File: src/rtl/mc_pkg.sv
// Shared types and constants for the multi-cycle control sequencer.
package mc_pkg;

  typedef enum logic [2:0] {
    ST_IDLE   = 3'd0,
    ST_FETCH  = 3'd1,
    ST_DECODE = 3'd2,
    ST_EXEC   = 3'd3,
    ST_MEM    = 3'd4,
    ST_WB     = 3'd5,
    ST_HALT   = 3'd6
  } state_e;

  localparam logic [1:0] CLS_ILOAD   = 2'b00;
  localparam logic [1:0] CLS_STORE   = 2'b01;
  localparam logic [1:0] CLS_RTYPE   = 2'b10;
  localparam logic [1:0] CLS_ILLEGAL = 2'b11;

  localparam logic [1:0] FLT_NONE    = 2'b00;
  localparam logic [1:0] FLT_IMEM    = 2'b01;
  localparam logic [1:0] FLT_DMEM    = 2'b10;
  localparam logic [1:0] FLT_ILLEGAL = 2'b11;

  // Class 00 splits into load / ALU-immediate on instr[4].
  typedef enum logic [1:0] {
    OP_LOAD  = 2'd0,
    OP_ALUI  = 2'd1,
    OP_STORE = 2'd2,
    OP_RTYPE = 2'd3
  } op_e;

  function automatic op_e decode_op(input logic [1:0] cls, input logic imm_bit);
    case (cls)
      CLS_ILOAD: decode_op = imm_bit ? OP_ALUI : OP_LOAD;
      CLS_STORE: decode_op = OP_STORE;
      default:   decode_op = OP_RTYPE;
    endcase
  endfunction

endpackage

File: src/rtl/mem_wait_timer.sv
// Saturating wait counter; timeout_o flags the last permitted wait cycle.
module mem_wait_timer #(
  parameter int MEM_TIMEOUT = 15,
  parameter int CNT_W       = 8
) (
  input  logic clk,
  input  logic rst,
  input  logic clr_i,
  input  logic en_i,
  output logic timeout_o
);

  localparam logic [CNT_W-1:0] LIMIT = CNT_W'(MEM_TIMEOUT);
  localparam logic [CNT_W-1:0] LAST  = CNT_W'(MEM_TIMEOUT - 1);

  logic [CNT_W-1:0] cnt_q, cnt_d;

  always_comb begin
    cnt_d = cnt_q;
    if (clr_i)                     cnt_d = '0;
    else if (en_i && cnt_q < LIMIT) cnt_d = cnt_q + 1'b1;
  end

  always_ff @(posedge clk) begin
    if (rst) cnt_q <= '0;
    else     cnt_q <= cnt_d;
  end

  // This cycle's increment would reach MEM_TIMEOUT.
  assign timeout_o = (cnt_q >= LAST);

endmodule

File: src/rtl/mc_ctrl_fsm.sv
// Multi-cycle FETCH/DECODE/EXEC/MEM/WB sequencer with memory-wait watchdog.
module mc_ctrl_fsm
  import mc_pkg::*;
#(
  parameter int MEM_TIMEOUT = 15,
  parameter int CNT_W       = 8
) (
  input  logic        clk,
  input  logic        rst,
  input  logic [31:0] instr,
  input  logic        imem_ready,
  input  logic        dmem_ready,
  output logic        imem_req,
  output logic        ir_load,
  output logic        dmem_req,
  output logic        dmem_we,
  output logic        alu_src_imm,
  output logic        reg_we,
  output logic        wb_sel_mem,
  output logic        pc_inc,
  output logic [2:0]  state_o,
  output logic        halted,
  output logic [1:0]  fault_code
);

  state_e     state_q, state_d;
  op_e        op_q, op_d;
  logic [1:0] fault_q, fault_d;
  logic       timeout;

  logic unused_instr_bits;
  assign unused_instr_bits = ^{instr[31:7], instr[3:0]};

  mem_wait_timer #(.MEM_TIMEOUT(MEM_TIMEOUT), .CNT_W(CNT_W)) u_timer (
    .clk       (clk),
    .rst       (rst),
    .clr_i     (state_d != state_q),
    .en_i      (state_q == ST_FETCH || state_q == ST_MEM),
    .timeout_o (timeout)
  );

  always_ff @(posedge clk) begin
    if (rst) begin
      state_q <= ST_IDLE;
      op_q    <= OP_LOAD;
      fault_q <= FLT_NONE;
    end else begin
      state_q <= state_d;
      op_q    <= op_d;
      fault_q <= fault_d;
    end
  end

  always_comb begin
    state_d     = state_q;
    op_d        = op_q;
    fault_d     = fault_q;
    imem_req    = 1'b0;
    ir_load     = 1'b0;
    pc_inc      = 1'b0;
    dmem_req    = 1'b0;
    dmem_we     = 1'b0;
    alu_src_imm = 1'b0;
    reg_we      = 1'b0;
    wb_sel_mem  = 1'b0;
    case (state_q)
      ST_IDLE: state_d = ST_FETCH;
      ST_FETCH: begin
        imem_req = 1'b1;
        if (imem_ready) begin
          ir_load = 1'b1;
          pc_inc  = 1'b1;
          state_d = ST_DECODE;
        end else if (timeout) begin
          state_d = ST_HALT;
          fault_d = FLT_IMEM;
        end
      end
      ST_DECODE: begin
        op_d = decode_op(instr[6:5], instr[4]);
        if (instr[6:5] == CLS_ILLEGAL) begin
          state_d = ST_HALT;
          fault_d = FLT_ILLEGAL;
        end else begin
          state_d = ST_EXEC;
        end
      end
      ST_EXEC: begin
        alu_src_imm = (op_q != OP_RTYPE);
        state_d     = (op_q == OP_LOAD || op_q == OP_STORE) ? ST_MEM : ST_WB;
      end
      ST_MEM: begin
        dmem_req    = 1'b1;
        dmem_we     = (op_q == OP_STORE);
        alu_src_imm = 1'b1;
        if (dmem_ready) begin
          state_d = (op_q == OP_STORE) ? ST_FETCH : ST_WB;
        end else if (timeout) begin
          state_d = ST_HALT;
          fault_d = FLT_DMEM;
        end
      end
      ST_WB: begin
        reg_we     = 1'b1;
        wb_sel_mem = (op_q == OP_LOAD);
        state_d    = ST_FETCH;
      end
      default: state_d = ST_HALT;
    endcase
  end

  assign state_o    = state_q;
  assign halted     = (state_q == ST_HALT);
  assign fault_code = fault_q;

endmodule

File: config.mk
export PLATFORM = asap7
export DESIGN_NAME = mc_ctrl_fsm
export DESIGN_NICKNAME = d
export VERILOG_FILES = /design/src/rtl/mc_pkg.sv /design/src/rtl/mem_wait_timer.sv /design/src/rtl/mc_ctrl_fsm.sv
export SDC_FILE = /design/constraint.sdc
export NUM_CORES = 1
export LEC_CHECK = 0
export BUFFER_PORTS_ARGS = -buffer_cell BUFx2_ASAP7_75t_R
export CAP_MARGIN = 10
export CORE_MARGIN = 2.5
export CORE_UTILIZATION = 36
export CORNER = WC
export DETAILED_ROUTE_END_ITERATION = 16
export PLACE_DENSITY = 0.61
export SLEW_MARGIN = 5
export SYNTH_ARGS = -nofsm -noshare
export SYNTH_HDL_FRONTEND = slang
export SYNTH_SLANG_ARGS = --single-unit
File: constraint.sdc
# times in ps, capacitances in fF
create_clock -name clk -period 500 [get_ports clk]
set_input_delay 75 -clock clk [delete_from_list [all_inputs] [get_ports clk]]
set_output_delay 75 -clock clk [all_outputs]
set_load 2 [all_outputs]
# [After elaboration in Yosys (flattened, before gate mapping)]
# Index checks and enable logic that the tools add are counted.
[totals] regBits=15 input_bits=36 output_inout_bits=14 word_cells=56
[op_classes] n_addsub=1 order_cmp=2 eq_ne=16 n_mux=23 n_reduce_logical=10
[ops] op="3-bit 2-to-1 mux" count=5
[ops] op="3-bit one-hot mux with 5 select lines" count=1
[ops] op="2-bit != test (second input constant)" count=6
[ops] op="2-bit 2-to-1 mux" count=5
[ops] op="3-bit == test (second input constant)" count=3
[ops] op="1-bit 2-to-1 mux" count=9
[ops] op="8-bit by 1-bit adder with 8-bit output (second input constant)" count=1
[ops] op="8-bit by 4-bit >= comparator with 1-bit output (second input constant)" count=1
[ops] op="8-bit by 4-bit < comparator with 1-bit output (second input constant)" count=1
[ops] op="3-bit by 2-bit == test with 1-bit output (second input constant)" count=2
[ops] op="2-bit one-hot mux with 3 select lines" count=1
[ops] op="6-bit AND reduction" count=1
[ops] op="2-bit == test (second input constant)" count=2
[ops] op="2-bit logical NOT" count=2
[ops] op="2-bit one-hot mux with 2 select lines" count=1
[ops] op="2-bit OR reduction" count=2
[ops] op="3-bit by 1-bit == test with 1-bit output (second input constant)" count=1
[ops] op="3-bit logical NOT" count=1
[ops] op="3-bit != test" count=1
[ops] op="3-bit nonzero test" count=1
[ops] op="2-bit by 1-bit == test with 1-bit output (second input constant)" count=1
[ops] op="1-bit logical OR" count=2
[ops] op="1-bit one-hot mux with 2 select lines" count=1
[ops] op="1-bit logical AND" count=1

# [Longest topological paths before layout]
# Gate-level depths: netlist (run 1).
[logic_depth] ltp_word=6 depth_mapped=7 depth_no_buf=6

# [By module]
# Synthesis (run 1) repeated with hierarchy kept, for this count alone.
[unflattened] hier_cells=115 hier_area_um2=14.580
[modules_own_cells] mod="mc_ctrl_fsm" n_inst=1 cells_per_inst=80 area_each_um2=9.054 seq_area_each_um2=2.041
[modules_own_cells] mod="mem_wait_timer" n_inst=1 cells_per_inst=35 area_each_um2=5.526 seq_area_each_um2=2.333

# [Worst setup path before layout (run 1)]
# No wires, ideal clock.
[synth_timing] path_type="flip-flop to flip-flop" start="register state_q[2] (netlist: state_o[2])" end="register u_timer.cnt_q[0]" setup_ps=30.0 t_arrival_ps=374.0 t_required_ps=470.0 slack_ps=96.0 path_stages_with_launch=8 n_path_buf=2 period_less_slack_ps=404.0 path_cell_list="DFFHQNx1 -> BUFx12f -> INVx6 -> BUFx12f -> OR4x1 -> AO21x1 -> AOI22x1 -> AND4x2"
[synth_between] elab_chain_cells=5 elab_cells_between_ends=15 cone_classes="eq/ne (6); mux (4); reduce/logical (5)"
[synth_lines] element="start, declared" line_no="mc_ctrl_fsm.sv:26" rtl="state_e state_q, state_d;"
[synth_lines] element="start signal, assigned" line_no="mc_ctrl_fsm.sv:48" rtl="state_q <= state_d;"
[synth_lines] element="3-bit == test, or another cell as far along" line_no="mc_ctrl_fsm.sv:66" rtl="case (state_q)"
[synth_lines] element="2-bit OR reduction (no source line), or another cell as far along"
[synth_lines] element="3-bit one-hot mux with 5 select lines" line_no="mc_ctrl_fsm.sv:66"
[synth_lines] element="3-bit != test" line_no="mc_ctrl_fsm.sv:37" rtl=".clr_i (state_d != state_q),"
[synth_lines] element="2-bit OR reduction (no source line)"
[synth_lines] element="end signal, assigned" line_no="mem_wait_timer.sv:26" rtl="else cnt_q <= cnt_d;"
[synth_lines] element="end, declared" line_no="mem_wait_timer.sv:16" rtl="logic [CNT_W-1:0] cnt_q, cnt_d;"
# Several ways; a longest one is shown, not always the timed one.
# A chain may end at the register's enable or synchronous reset.

# [Final worst setup path (run 1)]
[layout_timing] start="register state_q[0] (netlist: state_o[0])" end="output port dmem_we"
[layout_between] elab_chain_cells=2
[layout_lines] element="3-bit == test" line_no="mc_ctrl_fsm.sv:66"
[layout_lines] element="1-bit 2-to-1 mux" line_no="mc_ctrl_fsm.sv:66"
[layout_lines] element="end, declared" line_no="mc_ctrl_fsm.sv:16" rtl="output logic dmem_we,"
# Every way passes these cells.

==> summary.txt, run 1 <==
Global route
  • First-pass GRT wire length: 515 um
  • GRT Resource Usage Total: 2.94%
  • Overflow left after global routing: 0
  • Largest net degree at the start of global routing: 13
  • Vias in the first global route: 1,091

Cells and area
  • Ant. Diodes: 0
  • P&R area growth vs syn: 13.0%
  • Cell Count, Final, Fillers Out: 192
  • Post-route cell area: around 17 um2
  • Share of layout cells above drive strength 1: between 40% and 50%
  • Register area: 4.37 um2
  • Net total in the final layout: 183
  • Core Util, Final: 42.9%
  • Final-layout fill cell count: 232
  • Multi-input logic area: 8.38 um2

STA
  • Slew of the pin with the lowest slew margin: roughly 150 ps
  • Post-route setup slack: 25.6 ps
  • Final period util: 94.9%
  • Max-slew violation count: 0
  • Setup violators final: 0
  • FMAX: roughly 2.1 GHz
  • Fin Setup TNS: 0 ps
  • Skew final: around 5.5 ps
  • Hold Slack: 27.5 ps
  • Fin crit period: 474 ps
  • RSZ-0062 raised after global routing: no
  • Final Hold Viols: 0
  • Relative slew slack: 53.5%

Die
  • Row cnt: 23
  • Starting Density: 38.0%
  • Overall die height: 11.5 um
  • I/O Pins: 50
  • Core area: 40.2 um2
  • Area of the die: 133 um2
  • Die width: ~12 um

Place
  • Placed Instances: 188
  • Dpl hpwl: 258 um
  • IO Port Bufs: 20
  • Pre-CTS setup slack: 61.1 ps
  • Placed Area: between 15 and 20 um2
  • Gp weighted congestion: 0.517

Clock network
  • TritonCTS buffer count: 3
  • Worst skew pair latency: 65 ps
  • CTS tree: done
  • CTS max path bufs: 2
  • Sink Count: 15
  • Post-CTS Hold Buffers: 0
  • Clk slew on worst S/H paths: 44 ps
  • CTS H-tree depth: 1
  • CTS resizes: 0
  • Post-CTS Setup Inserts: 0
  • Root buf cell: BUFx2

Detailed routing
  • Total Wirelength: about 320 um
  • Drt first-iter violations: 24
  • Wire length on M3: 152 um
  • Routed Antenna Nets: 0
  • Drt pass-1 iters: 2
  • DRC: 0
  • Vias/cell: 6.15
  • Top Layer Used: M5
  • M2 Wirelength: 134 um
  • M4 WL: between 20 and 30 um
  • Via count: 1,180
  • WL/cell: 1.67 um

Yosys
  • Mapped cell area: 15.3 um2
  • Top-count cell post-synth: INVx1
  • Main synth FF type: DFFHQNx1
  • Post-synth top area share: 28.6%
  • Post-synthesis async set-or-reset flop share: 0%
  • Netlist cell types: 30
  • Syn Area/Cell: 0.119 um2
  • Mapped Nets: 165
  • YS warnings: 1
  • Sequential element share of the synthesized area: 28.6%
  • Post-synthesis register bit count: 15
  • Synth cell count leaders: INVx1, DFFHQNx1, AO21x1
  • Yosys top cell by area: DFFHQNx1
  • Cells after synthesis: 129
  • Top post-synthesis cells by area: DFFHQNx1, AND4x2, AO21x1

Setup path
  • Critical path class: reg2out
  • Peak fanout along the critical path: 8
  • Crit path required time: roughly 430 ps
  • Worst r2r src: state_o[2]
  • CP endpoint kind: primary output
  • Reg2Reg Depth: 5
  • WP data arrival: around 400 ps
  • Reg2reg setup slack: 58 ps
  • Worst setup SP type: register
  • R2r endpoint: u_timer.cnt_q[4]

Power and ir drop
  • Sw Share: roughly 30%
  • P_int: 51.3 uW
  • Pwr/cell area: 4300 nW/um2
  • Worst VDD drop: 1.31 mV
  • Comb power frac: 30.3%
  • Leakage: 235 nW
  • Sequential power share: 42.0%
  • Tot Pwr: 74.3 uW
  • Clock power share: between 20% and 30%
  • Switching power total: 22.8 uW

Min path
  • Min-Delay Path Class: in2reg
  • Worst hold path endpoint: state_o[1]
  • Hold path depth: 2
  • Hold_sp: rst

Run status
  • Outcome: complete, no violations

Job
  • Max-Cap Viols: 0
==> kinds of logic after synthesis <==
logic type                count (synthesis)  synth area share, %
xor gates and xnor gates                  1                 1.05
DFF                                      15                 28.6
AOI/OAI and AO/OA                        33                 22.7
and+or+nand+nor                          48                 31.1
buffers and inverters                    32                 16.6
==> power by group through the flow <==
stage	clock, mW	combinational [mW]	sequential, mW
6_report	0.0205	0.0225	0.0313
5_1_grt	0.0220	0.0238	0.0313
4_1_cts	0.0210	0.0227	0.0312
3_5_place_dp	0	0.0227	0.0325
3_3_place_gp	0	0.0226	0.0325
2_1_floorplan	0	0.0208	0.0320
==> state kept, by name, summed over array words and instances (netlist names) <==
| name | flops |
|---|---|
| u_timer.cnt_q | 8 |
| state_o | 3 |
| op_q | 2 |
| fault_code | 2 |
==> placed cells by master, fill, tap and decap left out, drive strengths merged, types with 2 or more instances in the layout <==
| cell type | count |
|---|---|
| AOI21 | 6 |
| AND2 | 4 |
| AO32 | 2 |
| OR3 | 6 |
| NOR2 | 2 |
| AND3 | 9 |
| OR4 | 5 |
| OA21 | 8 |
| NAND2 | 8 |
| OA211 | 5 |
| DFFHQN | 15 |
| AND4 | 11 |
| INV | 22 |
| BUF | 27 |
| AO21 | 10 |
==> layer usage <==
| layer | GRT usage [%] | vias to the layer above |
|---|---|---|
| M4 | 1.49 | 11 |
| M2 | 6.61 | 625 |
| M3 | 5.61 | 62 |
| M6 | 0 | 0 |
| M1 | - | 482 |
| M5 | 0.546 | 0 |
| M7 | 0 | - |
==> worst max-delay path by stage <==
stage               slack [ps]                to       start  cells past startpoint
detailed placement          61  u_timer.cnt_q[0]  state_o[2]                      5
floorplan                   96  u_timer.cnt_q[0]  state_o[2]                      7
CTS                         23            pc_inc  state_o[2]                      4
global route                 6            pc_inc  state_o[2]                      4
global placement            66  u_timer.cnt_q[0]  state_o[2]                      5
finish                      26           dmem_we  state_o[0]                      5
==> critical path, cell delays in order, from the launching register on <==
cell and delay (ps):
DFFHQNx1 119, INVx2 44, OR3x1 65, INVx2 32, AND3x1 40, BUFx2 33
==> cell type report <==
class / count / share of cell area [%]
Tap cell: 46 / 7.76
Timing Repair Buffer: 23 / 9.70
Inverter: 22 / 6.24
Multi-Input combinational cell: 82 / 48.5
Clock buffer: 4 / 2.45
Sequential cell: 15 / 25.3
Note: power is estimated with default switching activity, not from simulation.
==> run 2, diff against run 1 <==
==> constraint.sdc (replaced) <==
# times in ps, capacitances in fF
create_clock -name clk -period 500 [get_ports clk]
set_input_delay 25 -clock clk [delete_from_list [all_inputs] [get_ports clk]]
set_output_delay 25 -clock clk [all_outputs]
set_load 2 [all_outputs]
==> summary.txt, run 2 (synthesis results as in run 1) <==
Setup path
  • Critical path class: reg2reg
  • Worst setup path start: state_o[2]
  • Cell family with most CP delay: flip-flops
  • Critical path, cell by cell: INVx6, OR4x1, AO21x1, AOI22x1, AND4x2
  • Slowest stage delay, CP: 144 ps
  • Worst setup SP type: register
  • Critical path buffers and inverters: 1
  • Peak fanout along the critical path: 12
  • Slowest stage cell, crit path: DFFHQNx1
  • Reg2Reg Depth: 5
  • Worst r2r src: state_o[2]
  • WP data arrival: around 480 ps
  • CP endpoint kind: register
  • Crit path required time: around 540 ps
  • Reg2reg setup slack: 59 ps
  • R2r endpoint: u_timer.cnt_q[5]

Run status
  • Outcome: complete, no violations

STA
  • Skew final: 5.34 ps
  • Max-slew violation count: 0
  • Fin Setup TNS: 0 ps
  • Final period util: 88.2%
  • FMAX: between 2 and 2.5 GHz
  • RSZ-0062 raised after global routing: no
  • Relative slew slack: between 50% and 60%
  • Fin crit period: 441 ps
  • Setup violators final: 0
  • Slew of the pin with the lowest slew margin: 146 ps
  • Final Hold Viols: 0
  • Post-route setup slack: roughly 60 ps

Job
  • Max-Cap Viols: 0

Clock network
  • CTS H-tree depth: 1
  • TritonCTS buffer count: 3
  • Clk slew on worst S/H paths: between 40 and 50 ps
  • Post-CTS Setup Inserts: 0
  • CTS tree: done
  • Post-CTS Hold Buffers: 3
  • CTS resizes: 0
  • Sink Count: 15
  • CTS max path bufs: 2
  • Root buf cell: BUFx2
  • Worst skew pair latency: approximately 64 ps

Detailed routing
  • Vias/cell: 5.97
  • Drt first-iter violations: 52
  • Routed Antenna Nets: 0
  • DRC: 0
  • Drt pass-1 iters: 3
  • Total Wirelength: 320 um
  • Via count: 1,165
  • WL/cell: 1.64 um

Cells and area
  • Most common cell after layout, fill and taps aside: BUFx2
  • Biggest register: u_timer.cnt_q
  • Ant. Diodes: 0
  • Most frequent cells in the layout: BUFx2, INVx1, DFFHQNx1
  • P&R area growth vs syn: 14.4%
  • Net total in the final layout: 186
  • Post-route cell area: 17.5 um2
  • Max reg flops: 8
  • Share of layout cells above drive strength 1: 43.0%

Global route
  • Largest net degree at the start of global routing: 13
  • Vias in the first global route: around 1,100
  • First-pass GRT wire length: 527 um
  • Overflow left after global routing: 0
  • GRT Resource Usage Total: 3.00%

Die
  • Core area: 40.2 um2
  • Row cnt: 23
  • I/O Pins: 50
  • Starting Density: 38.0%
  • Area of the die: 133 um2
  • Die width: 11.5 um
  • Overall die height: approximately 12 um

Place
  • Pre-CTS setup slack: 63.7 ps
  • Dpl hpwl: 260 um
  • IO Port Bufs: 20
  • Placed Area: 16.9 um2
  • Gp weighted congestion: 0.519

Min path
  • Worst hold path endpoint: state_o[0]
  • Hold_sp: rst
  • Min-Delay Path Class: in2reg
  • Hold path depth: 4

Power and ir drop
  • Worst VDD drop: 0.955 mV
  • Pwr/cell area: around 4300 nW/um2
  • Leakage: 238 nW
  • Tot Pwr: 74.6 uW
run 2: changes by cell type in the layout (fill, tap and decap cells not counted), sizes merged:
cell	delta
BUF	+3
run 2: per-layer routing:
layer | wire (um) | share of wire (%) | GRT usage (%)
M7 | 0 | 0 | 0
M6 | 0 | 0 | 0
M5 | 7 | 2.2 | 0.576
M4 | 28 | 8.8 | 1.46
M3 | 153 | 48 | 5.95
M2 | 130 | 41 | 6.51
run 2: report_power, final:
part	internal [mW]	switching, mW
sequential	0.0298	0.00139
clock	0.0113	0.00908
combinational	0.0103	0.0124
total	0.0515	0.0229
run 2: how the worst max path moves through the flow:
stage	endpoint	slack [ps]	depth (start not counted)
5_1_grt	u_timer.cnt_q[5]	39	5
3_3_place_gp	u_timer.cnt_q[0]	65	5
2_1_floorplan	u_timer.cnt_q[0]	96	7
4_1_cts	u_timer.cnt_q[5]	59	5
6_report	u_timer.cnt_q[5]	59	5
3_5_place_dp	u_timer.cnt_q[2]	64	5
run 2: area by class of cell:
class / count / area (um2)
Clock buffer: 4 / 0.423
Fill cell: 234 / 22.7
Inverter: 22 / 1.08
Multi-Input combinational cell: 82 / 8.38
Sequential cell: 15 / 4.37
Tap cell: 46 / 1.34
Timing Repair Buffer: 26 / 1.90
run 2: per-stage QoR:
| step | hold WS (ps) | util, % | std cells |
|---|---|---|---|
| 2_1_floorplan | 16.3 | - | 129 |
| 3_3_place_gp | 55.7 | 41.9 | 188 |
| 3_5_place_dp | 55.5 | 41.9 | 188 |
| 4_1_cts | 16.4 | 43.5 | 195 |
| 5_1_grt | 15.2 | 43.5 | 195 |
| 6_report | 18.5 | 43.5 | 195 |
run 2: worst reg2reg max path: stages (launching register included):
cell and delay, ps:
DFFHQNx1 144, INVx6 40, OR4x1 73, AO21x1 44, AOI22x1 53, AND4x2 65
==> run 3, diff against run 2 <==
- RECOVER_POWER: unset -> 50
==> summary.txt, run 3 (synthesis results as in run 1) <==
Run status
  • Outcome: complete, no violations

Global route
  • First-pass GRT wire length: about 530 um
  • Largest net degree at the start of global routing: 13
  • Vias in the first global route: between 1,000 and 1,500
  • Overflow left after global routing: 0
  • GRT Resource Usage Total: 3.00%

STA
  • Slew of the pin with the lowest slew margin: 146 ps
  • Final Hold Viols: 0
  • Setup violators final: 0
  • RSZ-0062 raised after global routing: no
  • FMAX: 2.23 GHz
  • Fin crit period: approximately 450 ps
  • Max-slew violation count: 0
  • Relative slew slack: between 50% and 60%
  • Final period util: 89.5%
  • Skew final: 5.34 ps
  • Fin Setup TNS: 0 ps

Clock network
  • Worst skew pair latency: 64 ps
  • CTS resizes: 0
  • CTS H-tree depth: 1
  • TritonCTS buffer count: 3
  • CTS tree: done
  • CTS max path bufs: 2
  • Root buf cell: BUFx2
  • Clk slew on worst S/H paths: 44 ps
  • Sink Count: 15
  • Post-CTS Hold Buffers: 3
  • Post-CTS Setup Inserts: 0

Power and ir drop
  • Comb power frac: between 30% and 40%
  • Clock power share: 27.4%
  • Sequential power share: between 40% and 50%
  • Worst VDD drop: ~0.95 mV
  • Sw Share: 30.6%
  • Pwr/cell area: 4260 nW/um2
  • Switching power total: 22.8 uW
  • Leakage: ~240 nW
  • P_int: 51.5 uW

Detailed routing
  • DRC: 0
  • Drt pass-1 iters: 3
  • Routed Antenna Nets: 0
  • Total Wirelength: between 300 and 400 um
  • Vias/cell: 5.97
  • WL/cell: approximately 1.6 um
  • Wire length on M3: approximately 150 um
  • Drt first-iter violations: 52
  • Via count: 1,165
  • M2 Wirelength: around 130 um
  • M4 WL: 28 um
  • Top Layer Used: M5

Die
  • Overall die height: around 12 um
  • Area of the die: ~130 um2
  • Row cnt: 23
  • Core area: 40.2 um2
  • Starting Density: 38.0%
  • I/O Pins: 50
  • Die width: 11.5 um

Cells and area
  • Most frequent cells in the layout: BUFx2, INVx1, DFFHQNx1
  • Max reg flops: 8
  • P&R area growth vs syn: 14.3%
  • Cell Count, Final, Fillers Out: 195
  • Post-route cell area: 17.5 um2
  • Final-layout fill cell count: 235
  • Ant. Diodes: 0
  • Net total in the final layout: 186
  • Biggest register: u_timer.cnt_q
  • Share of layout cells above drive strength 1: 42.3%
  • Most common cell after layout, fill and taps aside: BUFx2

Setup path
  • WP data arrival: 491 ps
  • Slowest stage cell, crit path: DFFHQNx1
  • Worst setup SP type: register
  • Critical path buffers and inverters: 2
  • Reg2reg setup slack: 52 ps
  • Slowest stage delay, CP: between 100 and 150 ps
  • Peak fanout along the critical path: 8
  • Cell family with most CP delay: simple AND/OR/NAND/NOR gates
  • CP endpoint kind: register
  • Critical path class: reg2reg
  • Critical path, cell by cell: INVx1, OR3x1, INVx2, AOI21x1, AO21x1, AND4x2
  • Crit path required time: 543 ps

Place
  • Placed Area: 16.9 um2
  • Dpl hpwl: 260 um
  • Gp weighted congestion: about 0.52
  • Placed Instances: 188
  • IO Port Bufs: 20

Min path
  • Min-Delay Path Class: in2reg

Job
  • Max-Cap Viols: 0
## run 3: changes by cell type in the layout (fill, tap and decap cells not counted)
cell,previous run,this run
INVx2,3,2
INVx1,18,19
## run 3: cell type report
cell class | instances | area (um2) | share of cell area (%)
Clock buffer | 4 | 0.423 | 2.42
Inverter | 22 | 1.06 | 6.09
Multi-Input combinational cell | 82 | 8.38 | 48.0
Sequential cell | 15 | 4.37 | 25.0
Tap cell | 46 | 1.34 | 7.67
Timing Repair Buffer | 26 | 1.90 | 10.8
## run 3: power groups by stage
| stage | Combinational, mW | Clock (mW) | Sequential (mW) |
|---|---|---|---|
| 6_report | 0.0229 | 0.0204 | 0.0312 |
| 3_5_place_dp | 0.0227 | 0 | 0.0325 |
| 2_1_floorplan | 0.0208 | 0 | 0.0320 |
| 3_3_place_gp | 0.0226 | 0 | 0.0325 |
| 5_1_grt | 0.0241 | 0.0216 | 0.0313 |
| 4_1_cts | 0.0231 | 0.0209 | 0.0313 |
## run 3: routing by layer
metal / track usage, % / vias to the layer above
M5: 0.576 / 0
M4: 1.46 / 11
M7: 0 / -
M6: 0 / 0
M3: 5.95 / 58
M1: - / 488
M2: 6.51 / 608
## run 3: worst paths after layout
kind,startpoint,to,cells after the start
max,state_o[0],u_timer.cnt_q[5],6
min,rst,state_o[0],4
max reg2reg,state_o[0],u_timer.cnt_q[5],6
min reg2reg,u_timer.cnt_q[6],u_timer.cnt_q[6],2
## run 3: through the flow
step / setup WS [ps] / hold WS [ps] / util [%] / total power, mW
2_1_floorplan: 96.0 / 16.3 / - / 0.0527
3_3_place_gp: 65.4 / 55.7 / 41.9 / 0.0551
3_5_place_dp: 63.7 / 55.5 / 41.9 / 0.0552
4_1_cts: 59.2 / 16.4 / 43.5 / 0.0752
5_1_grt: 30.6 / 15.2 / 43.4 / 0.0770
6_report: 52.3 / 18.5 / 43.4 / 0.0745
## run 3: worst min-delay path: cells and delay by family
family                 cells  cell delay [ps]
AOI/OAI and AO/OA          1               14
buffers and inverters      3               69
